**config.mk**
```make
export PLATFORM = ihp-sg13g2
export DESIGN_NAME = dmem_access_arbiter_flat
export DESIGN_NICKNAME = d
export VERILOG_FILES = /design/src/rtl/dmem_access_arbiter_if.sv /design/src/rtl/dmem_access_arbiter.sv /design/src/flat_wrapper.sv
export SDC_FILE = /design/constraint.sdc
export NUM_CORES = 1
export LEC_CHECK = 0
export BUFFER_PORTS_ARGS = -buffer_cell sg13g2_buf_2
export CORE_ASPECT_RATIO = 1.25
export CORE_MARGIN = 35
export CORE_UTILIZATION = 45
export DETAILED_ROUTE_END_ITERATION = 10
export HOLD_SLACK_MARGIN = 0.02
export PLACE_DENSITY_LB_ADDON = 0.15
export SLEW_MARGIN = 20
export SYNTH_ARGS = -nofsm -noshare
export SYNTH_HDL_FRONTEND = slang
export SYNTH_SLANG_ARGS = --single-unit
```
**constraint.sdc**
```tcl
create_clock -name CLK -period 1.1 [get_ports CLK]
set_input_delay 0.165 -clock CLK [delete_from_list [all_inputs] [get_ports CLK]]
set_output_delay 0.165 -clock CLK [all_outputs]
set_load 0.03 [all_outputs]
```
**src/rtl/dmem_access_arbiter_if.sv**
```systemverilog
// Requester and data-memory signals of the two-port data-memory arbiter.
// The slave modport is the arbiter; the master modport is the requester/memory side.
interface dmem_access_arbiter_if #(
  parameter int ADDRESS_WIDTH = 17,
  parameter int DATA_WIDTH    = 32
);
  logic                     REQ0, REQ1;
  logic                     WR0, WR1;
  logic [2:0]               SIZE0, SIZE1;
  logic [ADDRESS_WIDTH-1:0] ADDR0, ADDR1;
  logic [DATA_WIDTH-1:0]    WDATA0, WDATA1;
  logic                     GNT0, GNT1;
  logic                     RVALID0, RVALID1;
  logic [DATA_WIDTH-1:0]    RDATA0, RDATA1;
  logic                     ERR0, ERR1;
  logic                     MEM_WE0, MEM_WE1, MEM_WE2, MEM_WE3;
  logic [ADDRESS_WIDTH-1:0] MEM_A;
  logic [DATA_WIDTH-1:0]    MEM_WD;
  logic [DATA_WIDTH-1:0]    MEM_RD;

  modport slave (
    input  REQ0, REQ1, WR0, WR1, SIZE0, SIZE1, ADDR0, ADDR1, WDATA0, WDATA1, MEM_RD,
    output GNT0, GNT1, RVALID0, RVALID1, RDATA0, RDATA1, ERR0, ERR1,
    output MEM_WE0, MEM_WE1, MEM_WE2, MEM_WE3, MEM_A, MEM_WD
  );

  modport master (
    output REQ0, REQ1, WR0, WR1, SIZE0, SIZE1, ADDR0, ADDR1, WDATA0, WDATA1, MEM_RD,
    input  GNT0, GNT1, RVALID0, RVALID1, RDATA0, RDATA1, ERR0, ERR1,
    input  MEM_WE0, MEM_WE1, MEM_WE2, MEM_WE3, MEM_A, MEM_WD
  );
endinterface

```
**src/rtl/dmem_access_arbiter.sv**
```systemverilog
// Round-robin two-port arbiter for the byte-lane data memory: IDLE -> ACCESS -> RESP,
// three cycles per access, funct3 size to byte-lane/extension mapping with alignment checks.
module dmem_access_arbiter #(
  parameter int ADDRESS_WIDTH = 17,
  parameter int DATA_WIDTH    = 32
) (
  input logic                 CLK,
  input logic                 RST,
  dmem_access_arbiter_if.slave bus
);
  typedef enum logic [1:0] {IDLE = 2'd0, ACCESS = 2'd1, RESP = 2'd2} state_t;

  state_t                   state;
  logic                     last_gnt;
  logic                     port_q;
  logic                     wr_q;
  logic [2:0]               size_q;
  logic [ADDRESS_WIDTH-1:0] addr_q;
  logic [DATA_WIDTH-1:0]    wdata_q;
  logic                     rvalid0_q, rvalid1_q, err0_q, err1_q;
  logic [DATA_WIDTH-1:0]    rdata0_q, rdata1_q;

  logic                  win1, gnt0, gnt1;
  logic                  legal, aligned, err;
  logic [3:0]            lanes, mem_we;
  logic [DATA_WIDTH-1:0] load_data;

  // Port 1 wins when alone, or on contention when port 0 had the last grant.
  always_comb begin
    win1 = bus.REQ1 && (!bus.REQ0 || !last_gnt);
    gnt0 = (state == IDLE) && !RST && bus.REQ0 && !win1;
    gnt1 = (state == IDLE) && !RST && win1;
  end

  always_comb begin
    case (size_q)
      3'b000, 3'b001, 3'b010: legal = 1'b1;
      3'b100, 3'b101:         legal = !wr_q;
      default:                legal = 1'b0;
    endcase
    case (size_q[1:0])
      2'b01:   aligned = !addr_q[0];
      2'b10:   aligned = (addr_q[1:0] == 2'b00);
      default: aligned = 1'b1;
    endcase
    err = !(legal && aligned);
    case (size_q[1:0])
      2'b00:   lanes = 4'b0001;
      2'b01:   lanes = 4'b0011;
      default: lanes = 4'b1111;
    endcase
    mem_we = (state == ACCESS && !RST && wr_q && !err) ? lanes : 4'b0000;
    case (size_q)
      3'b000:  load_data = {{(DATA_WIDTH-8){bus.MEM_RD[7]}}, bus.MEM_RD[7:0]};
      3'b100:  load_data = {{(DATA_WIDTH-8){1'b0}}, bus.MEM_RD[7:0]};
      3'b001:  load_data = {{(DATA_WIDTH-16){bus.MEM_RD[15]}}, bus.MEM_RD[15:0]};
      3'b101:  load_data = {{(DATA_WIDTH-16){1'b0}}, bus.MEM_RD[15:0]};
      default: load_data = bus.MEM_RD;
    endcase
  end

  always_ff @(posedge CLK) begin
    if (RST) begin
      state     <= IDLE;
      last_gnt  <= 1'b1;
      port_q    <= 1'b0;
      wr_q      <= 1'b0;
      size_q    <= 3'b000;
      addr_q    <= '0;
      wdata_q   <= '0;
      rvalid0_q <= 1'b0;
      rvalid1_q <= 1'b0;
      err0_q    <= 1'b0;
      err1_q    <= 1'b0;
      rdata0_q  <= '0;
      rdata1_q  <= '0;
    end else begin
      case (state)
        IDLE: begin
          if (gnt0 || gnt1) begin
            port_q   <= gnt1;
            wr_q     <= gnt1 ? bus.WR1    : bus.WR0;
            size_q   <= gnt1 ? bus.SIZE1  : bus.SIZE0;
            addr_q   <= gnt1 ? bus.ADDR1  : bus.ADDR0;
            wdata_q  <= gnt1 ? bus.WDATA1 : bus.WDATA0;
            last_gnt <= gnt1;
            state    <= ACCESS;
          end
        end
        ACCESS: begin
          // Stores and rejected accesses answer with zero data.
          rvalid0_q <= !port_q;
          rvalid1_q <= port_q;
          err0_q    <= !port_q && err;
          err1_q    <= port_q && err;
          rdata0_q  <= (!port_q && !err && !wr_q) ? load_data : '0;
          rdata1_q  <= (port_q && !err && !wr_q) ? load_data : '0;
          state     <= RESP;
        end
        RESP: begin
          rvalid0_q <= 1'b0;
          rvalid1_q <= 1'b0;
          err0_q    <= 1'b0;
          err1_q    <= 1'b0;
          rdata0_q  <= '0;
          rdata1_q  <= '0;
          state     <= IDLE;
        end
        default: state <= IDLE;
      endcase
    end
  end

  assign bus.GNT0    = gnt0;
  assign bus.GNT1    = gnt1;
  assign bus.RVALID0 = rvalid0_q;
  assign bus.RVALID1 = rvalid1_q;
  assign bus.RDATA0  = rdata0_q;
  assign bus.RDATA1  = rdata1_q;
  assign bus.ERR0    = err0_q;
  assign bus.ERR1    = err1_q;
  assign bus.MEM_WE0 = mem_we[0];
  assign bus.MEM_WE1 = mem_we[1];
  assign bus.MEM_WE2 = mem_we[2];
  assign bus.MEM_WE3 = mem_we[3];
  assign bus.MEM_A   = addr_q;
  assign bus.MEM_WD  = wdata_q;
endmodule

```
**src/flat_wrapper.sv**
```systemverilog
// flat-port wrapper written by rule: the top's interface ports become plain ports
module dmem_access_arbiter_flat 
#(
  parameter int ADDRESS_WIDTH = 17,
  parameter int DATA_WIDTH    = 32
)
  (CLK, RST, bus_REQ0, bus_REQ1, bus_WR0, bus_WR1, bus_SIZE0, bus_SIZE1, bus_ADDR0, bus_ADDR1, bus_WDATA0, bus_WDATA1, bus_MEM_RD, bus_GNT0, bus_GNT1, bus_RVALID0, bus_RVALID1, bus_RDATA0, bus_RDATA1, bus_ERR0, bus_ERR1, bus_MEM_WE0, bus_MEM_WE1, bus_MEM_WE2, bus_MEM_WE3, bus_MEM_A, bus_MEM_WD);
  dmem_access_arbiter_if #(.ADDRESS_WIDTH(ADDRESS_WIDTH), .DATA_WIDTH(DATA_WIDTH)) bus_i ();
  input logic CLK;
  input logic RST;
  input wire logic [$bits(bus_i.REQ0)-1:0] bus_REQ0;
  input wire logic [$bits(bus_i.REQ1)-1:0] bus_REQ1;
  input wire logic [$bits(bus_i.WR0)-1:0] bus_WR0;
  input wire logic [$bits(bus_i.WR1)-1:0] bus_WR1;
  input wire logic [$bits(bus_i.SIZE0)-1:0] bus_SIZE0;
  input wire logic [$bits(bus_i.SIZE1)-1:0] bus_SIZE1;
  input wire logic [$bits(bus_i.ADDR0)-1:0] bus_ADDR0;
  input wire logic [$bits(bus_i.ADDR1)-1:0] bus_ADDR1;
  input wire logic [$bits(bus_i.WDATA0)-1:0] bus_WDATA0;
  input wire logic [$bits(bus_i.WDATA1)-1:0] bus_WDATA1;
  input wire logic [$bits(bus_i.MEM_RD)-1:0] bus_MEM_RD;
  output wire logic [$bits(bus_i.GNT0)-1:0] bus_GNT0;
  output wire logic [$bits(bus_i.GNT1)-1:0] bus_GNT1;
  output wire logic [$bits(bus_i.RVALID0)-1:0] bus_RVALID0;
  output wire logic [$bits(bus_i.RVALID1)-1:0] bus_RVALID1;
  output wire logic [$bits(bus_i.RDATA0)-1:0] bus_RDATA0;
  output wire logic [$bits(bus_i.RDATA1)-1:0] bus_RDATA1;
  output wire logic [$bits(bus_i.ERR0)-1:0] bus_ERR0;
  output wire logic [$bits(bus_i.ERR1)-1:0] bus_ERR1;
  output wire logic [$bits(bus_i.MEM_WE0)-1:0] bus_MEM_WE0;
  output wire logic [$bits(bus_i.MEM_WE1)-1:0] bus_MEM_WE1;
  output wire logic [$bits(bus_i.MEM_WE2)-1:0] bus_MEM_WE2;
  output wire logic [$bits(bus_i.MEM_WE3)-1:0] bus_MEM_WE3;
  output wire logic [$bits(bus_i.MEM_A)-1:0] bus_MEM_A;
  output wire logic [$bits(bus_i.MEM_WD)-1:0] bus_MEM_WD;
  assign bus_i.REQ0 = bus_REQ0;
  assign bus_i.REQ1 = bus_REQ1;
  assign bus_i.WR0 = bus_WR0;
  assign bus_i.WR1 = bus_WR1;
  assign bus_i.SIZE0 = bus_SIZE0;
  assign bus_i.SIZE1 = bus_SIZE1;
  assign bus_i.ADDR0 = bus_ADDR0;
  assign bus_i.ADDR1 = bus_ADDR1;
  assign bus_i.WDATA0 = bus_WDATA0;
  assign bus_i.WDATA1 = bus_WDATA1;
  assign bus_i.MEM_RD = bus_MEM_RD;
  assign bus_GNT0 = bus_i.GNT0;
  assign bus_GNT1 = bus_i.GNT1;
  assign bus_RVALID0 = bus_i.RVALID0;
  assign bus_RVALID1 = bus_i.RVALID1;
  assign bus_RDATA0 = bus_i.RDATA0;
  assign bus_RDATA1 = bus_i.RDATA1;
  assign bus_ERR0 = bus_i.ERR0;
  assign bus_ERR1 = bus_i.ERR1;
  assign bus_MEM_WE0 = bus_i.MEM_WE0;
  assign bus_MEM_WE1 = bus_i.MEM_WE1;
  assign bus_MEM_WE2 = bus_i.MEM_WE2;
  assign bus_MEM_WE3 = bus_i.MEM_WE3;
  assign bus_MEM_A = bus_i.MEM_A;
  assign bus_MEM_WD = bus_i.MEM_WD;
  dmem_access_arbiter #(.ADDRESS_WIDTH(ADDRESS_WIDTH), .DATA_WIDTH(DATA_WIDTH)) u_core (.CLK(CLK), .RST(RST), .bus(bus_i));
endmodule
```
# == After elaboration in Yosys (flattened, before gate mapping) ==
# Index checks and enable logic that the tools add are counted.
# op_classes
add_sub_neg,0
n_mul,0
div,0
n_lt_le_gt_ge,0
n_eq_ne,9
shifts,0
muxes,19
bitwise,0
reduce_logical,33
# op_table
cell,count
one-hot mux 32 bit (2 select lines),2
one-hot mux 32 bit (4 select lines),1
2-to-1 mux 32 bit,3
2-to-1 mux 17 bit,1
logical AND 1 bit,15
one-hot mux 1 bit (2 select lines),6
logical NOT 1 bit,8
one-hot mux 4 bit (2 select lines),1
"== test 3 bit, second input constant",2
logical NOT 2 bit,3
"== test 2 x 1 -> 1 bit, second input constant",2
"== test 2 bit, second input constant",2
2-to-1 mux 4 bit,1
one-hot mux 2 bit (2 select lines),1
"== test 3 x 1 -> 1 bit, second input constant",1
"== test 3 x 2 -> 1 bit, second input constant",1
logical NOT 3 bit,1
2-to-1 mux 3 bit,1
OR reduction 3 bit,1
logical OR 1 bit,2
2-to-1 mux 2 bit,1
"!= test 2 bit, second input constant",1
AND reduction 2 bit,1
nonzero test 2 bit,1
other kinds (2),2
# totals
regBits,125
latch_bits,0
ramBits,0
romBits,0
in_bits,142
elab_cells,74
n_memories,0

# == Longest topological paths before layout ==
# Gate-level depths: netlist of run 1.
# depth
word_depth,8
depth_mapped,8
mapped_depth_nobuf,4

# == Least setup slack after synthesis of run 1 ==
# Ideal clock, no wire load.
# synth_path
path_type,register -> output
start,register u_core.addr_q[0] (netlist: u_core.bus.MEM_A[0])
end,output port bus_MEM_WE3
arrival_time_ps,1373
required_ps,935
setup_slack_ps,-438
path_stages_with_launch,7
n_path_buf,2
cell_sequence,dfrbpq_1 > or4_1 > buf_4 > nor2b_1 > nor4_2 > and2_1 > buf_1
# synth_via
elab_chain_cells,5
elab_cells_between_ends,6
cone_classes,mux: 2; reduce/logical: 4
# synth_lines
item,line_no,text
start: declaration,dmem_access_arbiter.sv:18,logic [ADDRESS_WIDTH-1:0] addr_q;
start signal: assignment,dmem_access_arbiter.sv:84,addr_q <= gnt1 ? bus.ADDR1 : bus.ADDR0;
logical NOT 2 bit or logical NOT 1 bit (tied branches),"dmem_access_arbiter.sv:43, dmem_access_arbiter.sv:42",
one-hot mux 1 bit (2 select lines) (*),dmem_access_arbiter.sv:41,case (size_q[1:0])
logical AND 1 bit (*),dmem_access_arbiter.sv:46,err = !(legal && aligned);
logical AND 1 bit (*),dmem_access_arbiter.sv:52,mem_we = (state == ACCESS && !RST && wr_q && !err) ? lanes : 4'b0000;
2-to-1 mux 4 bit (*),dmem_access_arbiter.sv:52,
end: declaration,flat_wrapper.sv:33,output wire logic [$bits(bus_i.MEM_WE3)-1:0] bus_MEM_WE3;
# Every way passes the cells marked *; elsewhere a longest branch is shown, timed or not.

# == Worst setup path after layout of run 1 ==
# layout_path
start,register u_core.size_q[0]
end,output port bus_MEM_WE2
# layout_via
elab_chain_cells,6
elab_cells_between_ends,16
cone_classes,eq/ne: 6; mux: 4; reduce/logical: 6
# layout_lines
item,line_no,text
start: declaration,dmem_access_arbiter.sv:17,logic [2:0] size_q;
start signal: assignment,dmem_access_arbiter.sv:83,size_q <= gnt1 ? bus.SIZE1 : bus.SIZE0;
"== test 3 x 2 -> 1 bit, or another cell as far along",dmem_access_arbiter.sv:36,case (size_q)
OR reduction 3 bit or OR reduction 2 bit (tied branches),dmem_access_arbiter.sv:36,
one-hot mux 1 bit (2 select lines),dmem_access_arbiter.sv:36,
logical AND 1 bit,dmem_access_arbiter.sv:46,
logical AND 1 bit,dmem_access_arbiter.sv:52,
2-to-1 mux 4 bit (*),dmem_access_arbiter.sv:52,
end: declaration,flat_wrapper.sv:32,output wire logic [$bits(bus_i.MEM_WE2)-1:0] bus_MEM_WE2;
# Marked as above.

==> flow_summary.yaml, run 1 <==
critical_path:
  critical_path_required_ps: 940
  start_kind: "flop"
  crit_arrival_ps: 1260
  path_class: "flop to primary output"
  worstSetupEndpointType: "primary output"
  cp_max_fo: 3
global_route:
  grt_remaining_overflow: 0
  grt_pass1_wl_um: 53220
  grt_pass1_vias: 7066
  track_usage_pct: 8.932
  antenna_found_initial: 0
  grt_max_degree: 17
route:
  first_pass_iters: 5
  vias_per_cell: 5.452
  wl_per_cell_um: 29.48
  routed_wl_um: 38010
  antenna_left: 0
  drt-initial-drc-count: 540
  vias: 7027
  route.detailed.drc: 0
floorplan:
  initial_core_util_pct: 45.93
  core_area_um2: 25670
  rows: 47
  ios: 265
  die_h_um: 251.0
  die_w_um: 214.8
  taps: 0
  die_area_um2: 53900
placed_design:
  place_inst: 1150
  finalWeightedCongestion: 0.6089
  port_buffers: 264
  dp_hpwl_um: 28890
pwr:
  p_per_area_nw_per_um2: 784.3
  finalPower_w: 0.01525
  peakVddDrop_mv: 24.05
  swShare_pct: 20.52
  internal_power_w: 0.01212
  p_leak_nw: 586.1
  switching_power_w: 0.003129
  power_frac_seq_pct: 44.0
  pwr-share-comb_pct: 16.5
  clockPowerShare_pct: 39.5
timing:
  setup_viol_count_final: 96
  finalCritPeriodShare_pct: 129.3
  finClkSkew_ps: 23.57
  drv_fanout: 1
  setup_ws_ps: -322.2
  fmax_mhz: 703.1
  hold_violations: 0
  period_minus_slack_ps: 1422
  drv_slew: 0
  rsz0062_at_grt: "true"
  slew_headroom_pct: 91.18
  worstMarginPinSlew_ps: 221.2
clocking:
  path_clk_slew_ps: 20
  cts_max_path_buffers: 3
  h-tree-depth: 5
  clock_latency_ps: 370
  cts.sinks: 125
  clock-root-buffer: "buf_8"
  cts_tree: "done"
  cts_buffers: 49
status:
  status: "finished with violations"
  violations: "max-fanout violations, negative setup slack"
layout:
  num_antenna_cells: 0
  area_growth_pct: 64.91
  num-fill-cells: 1076
  num-nets-final: 1429
  drive_above_1_share_pct: 36.07
  final_cells: 1289
synthesis:
  synth_seq_cells: 125
  yosysWarnings: 1
  ys_seq_area_share_pct: 51.94
  synthFlopType: "dfrbpq_1"
  syn_inst: 690
  yosysUniqueCellTypes: 29
  netlist_area_um2: 11790
  avgSynthCellArea_um2: 17.09
job:
  drv_cap: 0
min_path:
  hold_path_class: "primary input to flop"
[cell usage after synthesis (2+ instances only)]
cell type  number  share of area, %
and3_1         17               1.8
a21oi_2        22               2.7
nand3b_1       52               5.6
nand3_1        22               1.7
or2_1           2              0.15
nor3_1          2              0.15
buf_4          16               2.0
and2_1         13               1.0
nor2b_1         4              0.31
nand2b_1        3              0.23
nor2_1         17               1.0
buf_2          16               1.2
dfrbpq_1      125                52
buf_8           9               1.8
a221oi_1        5              0.62
buf_16          2              0.77
inv_1           5              0.23
buf_1          36               2.2
nand2_1        55               3.4
o21ai_1       156                12
a21oi_1        90               6.9
a22oi_1        14               1.3
[cell type report]
class | count | area [um^2] | area share, %
flip-flops and latches | 125 | 6131 | 31.53
repair buffers | 501 | 6093 | 31.34
multi-input cells | 480 | 4752 | 24.44
clock buffers | 50 | 1511 | 7.773
tie cells | 125 | 907.2 | 4.666
inverters | 5 | 32.66 | 0.1680
clock inverters | 3 | 16.33 | 0.08399
[cells by family (layout without fill, tap and decap cells)]
logic type	count (synthesis)	count (layout)	synth area share [%]
DFF	125	125	51.94
buffers and inverters	84	559	8.218
and+or+nand+nor	191	191	15.97
AOI/OAI and AO/OA	288	288	23.65
muxes	1	1	0.1539
other	1	125	0.06156
[power groups by stage]
stage	clock network [W]	logic [W]	registers [W]
after floorplan	0	0.000967	0.00700
after global placement	0	0.00205	0.00674
after detailed placement	0	0.00206	0.00675
after CTS	0.00609	0.00232	0.00671
after global routing	0.00634	0.00270	0.00673
final	0.00602	0.00252	0.00671
[path summary, 6_finish.rpt]
check | startpoint | endpoint | slack, ps | depth (start not counted)
worst min-delay path | bus_ADDR1[2] | u_core.bus.MEM_A[2] | 40 | 3
worst min register to register | u_core.bus.RDATA0[5] | u_core.bus.RDATA0[5] | 290 | 2
worst max register to register | u_core.size_q[0] | u_core.bus.RDATA0[19] | -120 | 10
worst max-delay path | u_core.size_q[0] | bus_MEM_WE2 | -320 | 6
[state kept, by name, summed over array words and instances, names as in the netlist]
name / flops
u_core.bus.RVALID0: 1
u_core.size_q: 3
u_core.bus.MEM_A: 17
u_core.bus.ERR0: 1
u_core.bus.ERR1: 1
u_core.wr_q: 1
u_core.bus.RDATA0: 32
u_core.port_q: 1
u_core.bus.RVALID1: 1
u_core.bus.MEM_WD: 32
u_core.state: 2
u_core.last_gnt: 1
u_core.bus.RDATA1: 32
[critical path, stage by stage (launching register included)]
cell      delay [ps]
dfrbpq_2         190
buf_8             70
a221oi_1         160
nor2b_2           70
nor4_2           130
and2_2           190
buf_8            100
[through the flow]
stage	util, %	setup TNS (ps)	cell area, um^2	setup slack, ps	hold WS [ps]
global route	75.75	-14080	19440	-404.1	28.07
global placement	61.67	-137.5	15830	-29.26	283.8
floorplan	-	-1582	12710	-314.4	278.9
CTS	73.09	-3151	18760	-377.7	23.03
detailed placement	61.67	-569.8	15830	-43.99	285.7
finish	75.75	-6087	19440	-322.2	39.47
[metal layers]
layer | wire length (um) | global-route usage [%]
Metal3 | 17810 | 14.94
Metal5 | 0 | 0
Metal2 | 19260 | 21.32
Metal4 | 944 | 0.08928
[layout by cell type (no fill, tap or decap), types with 7 or more instances in the layout]
cell type / netlist / routed
tiehi: 1 / 125
nand3_1: 22 / 22
dlygate4sd3_1: 0 / 54
nor2_1: 17 / 17
buf_1: 36 / 76
inv_1: 5 / 7
nand3b_1: 52 / 52
buf_8: 9 / 89
a21oi_2: 22 / 30
buf_4: 16 / 8
nand2_1: 55 / 54
and2_1: 13 / 11
buf_16: 2 / 28
o21ai_1: 156 / 156
a21oi_1: 90 / 82
and3_1: 17 / 17
a22oi_1: 14 / 14
buf_2: 16 / 296
dfrbpq_1: 125 / 121
[timing repair]
action,4_1_cts,5_1_grt
hold buffers,54,0
setup endpoints to repair,32,120
endpoints found under the hold margin,54,0
resized for setup,61,69
pin swaps,62,32
setup buffers,43,18
Note: power is estimated with default switching activity, not from simulation.
==> run 2: changes to the inputs <==
- TNS_END_PERCENT: default -> 1
==> flow_summary.yaml, run 2 (synthesis results as in run 1) <==
status:
  status: "finished with violations"
  violations: "max-fanout violations, negative setup slack"
critical_path:
  worstSetupEndpointType: "primary output"
  critical_path_required_ps: 940
  regToRegEndpoint: "u_core.bus.RDATA0[23]"
  crit_arrival_ps: 1270
  cp_max_fo: 3
  start_kind: "flop"
  path_class: "flop to primary output"
  r2r_start: "u_core.bus.MEM_A[0]"
  reg2reg_setup_slack_ps: -100
  cp-endpoint: "bus_MEM_WE2"
  r2r_cells: 7
  crit_start: "u_core.bus.MEM_A[0]"
global_route:
  grt_pass1_vias: 7069
  antenna_found_initial: 0
  grt_max_degree: 17
  grt_remaining_overflow: 0
  track_usage_pct: 8.860
  grt_pass1_wl_um: 52730
timing:
  period_minus_slack_ps: 1433
  rsz0062_at_grt: "true"
  drv_slew: 0
  setup_tns_ps: -5289
  setup_ws_ps: -333.3
  setup_viol_count_final: 73
  slew_headroom_pct: 90.48
  worstMarginPinSlew_ps: 238.8
  finalCritPeriodShare_pct: 130.3
  whs_ps: 29.44
  fmax_mhz: 697.7
  hold_violations: 0
  drv_fanout: 1
  finClkSkew_ps: 9.283
layout:
  final_util_pct: 71.12
  area_growth_pct: 54.85
  num-nets-final: 1383
  drive_above_1_share_pct: 33.47
  stdcell_area_um2: 18260
  num_antenna_cells: 0
  num-fill-cells: 1192
  layout_common_cells: "284 x buf_2, 156 x o21ai_1, 125 x tiehi"
  final_common_cell: "buf_2"
route:
  antenna_left: 0
  route.detailed.drc: 0
  drt-initial-drc-count: 477
  routed_wl_um: 36990
  first_pass_iters: 4
  vias_per_cell: 5.476
  vias: 6807
  wl_per_cell_um: 29.75
clocking:
  path_clk_slew_ps: 20
  h-tree-depth: 5
  cts_max_path_buffers: 3
  clock-root-buffer: "buf_8"
  cts_buffers: 49
  cts.sinks: 125
  cts_tree: "done"
  clock_latency_ps: 360
placed_design:
  dpl_worst_slack_ps: -80.22
  place_area_um2: 15750
  dp_hpwl_um: 29110
  finalWeightedCongestion: 0.6179
  port_buffers: 264
min_path:
  hold_path_class: "primary input to flop"
pwr:
  p_per_area_nw_per_um2: 822.2
  p_leak_nw: 621.9
  peakVddDrop_mv: 15.66
job:
  drv_cap: 0
floorplan:
  die_w_um: 214.8
  ios: 265
  die_h_um: 251.0
  core_area_um2: 25670
  initial_core_util_pct: 45.93
  taps: 0
  die_area_um2: 53900
  rows: 47
==> run 2: cell count changes in the layout (fill, tap and decap cells not counted) <==
cell           before  now
buf_2             296  284
buf_16             28   17
inv_4               1    0
nor2b_2             3    1
dlygate4sd3_1      54   48
buf_8              89   68
dfrbpq_2            4    3
dfrbpq_1          121  122
nor2b_1             1    3
a21oi_2            30   23
inv_2               0    1
buf_4               8   13
buf_1              76   75
a21oi_1            82   89
==> run 2: cell type report <==
| type | count | area (um^2) | share of cell area [%] |
|---|---|---|---|
| flip-flops and latches | 125 | 6129 | 33.57 |
| repair buffers | 455 | 4957 | 27.15 |
| multi-input cells | 480 | 4707 | 25.78 |
| clock buffers | 50 | 1511 | 8.279 |
| tie cells | 125 | 907.2 | 4.969 |
| inverters | 5 | 29.03 | 0.1590 |
| clock inverters | 3 | 16.33 | 0.08945 |
==> run 2: timing repair <==
| item | CTS | global route |
|---|---|---|
| setup endpoints to repair | 69 | 122 |
| gates resized for setup | 27 | 5 |
| endpoints found under the hold margin | 49 | 0 |
| pin swaps | 6 | 6 |
| hold buffers | 48 | 0 |
| setup buffers | 1 | 0 |
==> run 2: metrics by stage <==
stage | cells | total power, W
floorplan | 814 | 0.007964
global placement | 1141 | 0.008782
detailed placement | 1141 | 0.008808
CTS | 1243 | 0.01503
global route | 1243 | 0.01549
finish | 1243 | 0.01501
==> run 2: power by group <==
part           internal, W  switching [W]
sequential         0.00659       0.000119
combinational      0.00100        0.00125
clock              0.00432        0.00174
==> run 2: worst min-delay path by stage <==
stage                         startpoint                    end  slack, ps  cells past startpoint
finish                    bus_WDATA1[31]  u_core.bus.MEM_WD[31]         30                      3
global route              bus_WDATA1[31]  u_core.bus.MEM_WD[31]         30                      3
CTS                              bus_WR1            u_core.wr_q         20                      3
detailed placement  u_core.bus.RDATA1[5]   u_core.bus.RDATA1[5]        290                      2
global placement    u_core.bus.RDATA0[5]   u_core.bus.RDATA0[5]        280                      2
floorplan                  bus_MEM_RD[5]   u_core.bus.RDATA0[5]        280                      2
==> run 2: per-layer routing <==
metal   global-route usage (%)  routed length [um]  vias up
Metal5                       0                   0        -
Metal4                  0.3165                1197        0
Metal3                   15.06               17730      176
Metal2                   20.62               18060     3098
Metal1                       -                   -     3533
==> run 2: critical path, stage by stage, from the launching register on <==
cell and delay (ps):
dfrbpq_2 180, or4_1 220, nor2b_2 100, nor4_2 130
and2_2 180, buf_8 100
==> run 3: changes to the inputs <==
- SETUP_SLACK_MARGIN: default -> 0.4
==> flow_summary.yaml, run 3 (synthesis results as in run 1) <==
status:
  status: "finished with violations"
  violations: "max-fanout violations, negative setup slack"
placed_design:
  finalWeightedCongestion: 0.6179
  dp_hpwl_um: 29110
  dpl_worst_slack_ps: -80.22
  port_buffers: 264
clocking:
  clock-root-buffer: "buf_8"
  cts.sinks: 125
  path_clk_slew_ps: 20
  h-tree-depth: 5
  cts_buffers: 49
  cts_max_path_buffers: 3
  clock_latency_ps: 360
  cts_tree: "done"
critical_path:
  max_stage_delay_ps: 220
  r2r_start: "u_core.bus.MEM_A[0]"
  cp_max_fo: 3
  reg2reg_setup_slack_ps: -110
  critical_path_required_ps: 940
  crit_chain: "or4_1, nor2b_2, nor4_2, and2_2, buf_8"
  worstSetupEndpointType: "primary output"
  start_kind: "flop"
  crit_path_top_delay_cell: "or4_1"
  cp_num_buf_inv: 1
  path_class: "flop to primary output"
  cp_top_family: "simple AND/OR/NAND/NOR gates"
  r2r_cells: 7
  crit_arrival_ps: 1280
  regToRegEndpoint: "u_core.bus.RDATA1[31]"
route:
  antenna_left: 0
  vias: 7106
  drt-initial-drc-count: 606
  wl_metal3_um: 18150
  vias_per_cell: 5.712
  route.detailed.drc: 0
  wl_per_cell_um: 32.24
  wl_metal4_um: 1638
  wl_metal2_um: 20260
  routed_wl_um: 40110
  first_pass_iters: 4
timing:
  finClkSkew_ps: 10.75
  drv_fanout: 1
  finalCritPeriodShare_pct: 131.0
  worstMarginPinSlew_ps: 241.5
  setup_ws_ps: -340.8
  drv_slew: 0
  hold_violations: 0
  period_minus_slack_ps: 1441
  slew_headroom_pct: 90.37
  rsz0062_at_grt: "true"
  setup_viol_count_final: 85
  fmax_mhz: 694.0
layout:
  final_util_pct: 77.12
  num_antenna_cells: 0
  final_common_cell: "buf_2"
  num-nets-final: 1384
  drive_above_1_share_pct: 39.23
  area_growth_pct: 67.90
  layout_common_cells: "179 x buf_2, 156 x o21ai_1, 154 x buf_8"
pwr:
  p_leak_nw: 595.6
  finalPower_w: 0.01552
  p_per_area_nw_per_um2: 783.9
  peakVddDrop_mv: 16.08
job:
  drv_cap: 0
min_path:
  hp-start: "bus_WDATA1[31]"
  hold_end: "u_core.bus.MEM_WD[31]"
  hold_path_class: "primary input to flop"
  min_path_cells: 3
global_route:
  grt_pass1_vias: 7156
  track_usage_pct: 9.065
  grt_pass1_wl_um: 53860
  grt_remaining_overflow: 0
  grt_max_degree: 17
  antenna_found_initial: 0
floorplan:
  rows: 47
  core_area_um2: 25670
  die_h_um: 251.0
  ios: 265
  die_w_um: 214.8
  die_area_um2: 53900
  initial_core_util_pct: 45.93
  taps: 0
-- run 3: changes by cell type in the layout (fill, tap and decap cells not counted), sizes merged --
| cell | change |
|---|---|
| buf | +1 |
-- run 3: worst max-delay path by stage --
stage / startpoint / end / cells after the start
after floorplan: u_core.size_q[0] / bus_MEM_WE3 / 7
after global placement: RST / u_core.bus.MEM_WD[10] / 7
after detailed placement: RST / u_core.bus.RDATA1[2] / 6
after CTS: u_core.bus.MEM_A[1] / bus_MEM_WE3 / 5
after global routing: u_core.bus.MEM_A[0] / bus_MEM_WE2 / 5
final: u_core.bus.MEM_A[0] / bus_MEM_WE2 / 5
-- run 3: worst reg2reg max path, delay by kind of cell, from the launching register on --
kind | cells | stage delay [ps]
AOI/OAI and AO/OA | 3 | 320
buffers and inverters | 3 | 360
DFF | 1 | 180
and+or+nand+nor | 1 | 220
-- run 3: cell type report --
type,instances,area (um^2)
repair buffers,456,6369
multi-input cells,480,4710
flip-flops and latches,125,6252
inverters,5,29.03
clock buffers,50,1511
fillers,1028,5873
clock inverters,3,16.33
tie cells,125,907.2
-- run 3: timing repair --
action | CTS | global route
resized for setup | 166 | 133
hold buffers | 47 | 1
pin swaps | 12 | 8
hold endpoints to repair | 48 | 1
endpoints found under the setup margin | 247 | 247
setup buffers | 1 | 1
-- run 3: per-layer routing --
layer   share of wire (%)  vias up  global-route usage, %
Metal5               0.16        -                      0
Metal4                4.1       10                 0.3328
Metal3                 45      286                  15.17
Metal2                 50     3272                  21.39
Metal1                  -     3538                      -
-- run 3: per-stage QoR --
stage	cells	area, um^2	hold slack, ps	setup TNS [ps]
2_1_floorplan	814	12710	278.9	-1344
3_3_place_gp	1141	15750	282.2	-440.8
3_5_place_dp	1141	15750	285.3	-2015
4_1_cts	1242	19000	20.78	-4900
5_1_grt	1244	19800	35.39	-14660
6_report	1244	19800	35.87	-6132
-- run 3: power breakdown --
group	switching, W	internal (W)
Combinational	0.00129	0.00132
Sequential	0.000175	0.00663
Clock	0.00179	0.00432
Total	0.00325	0.0123
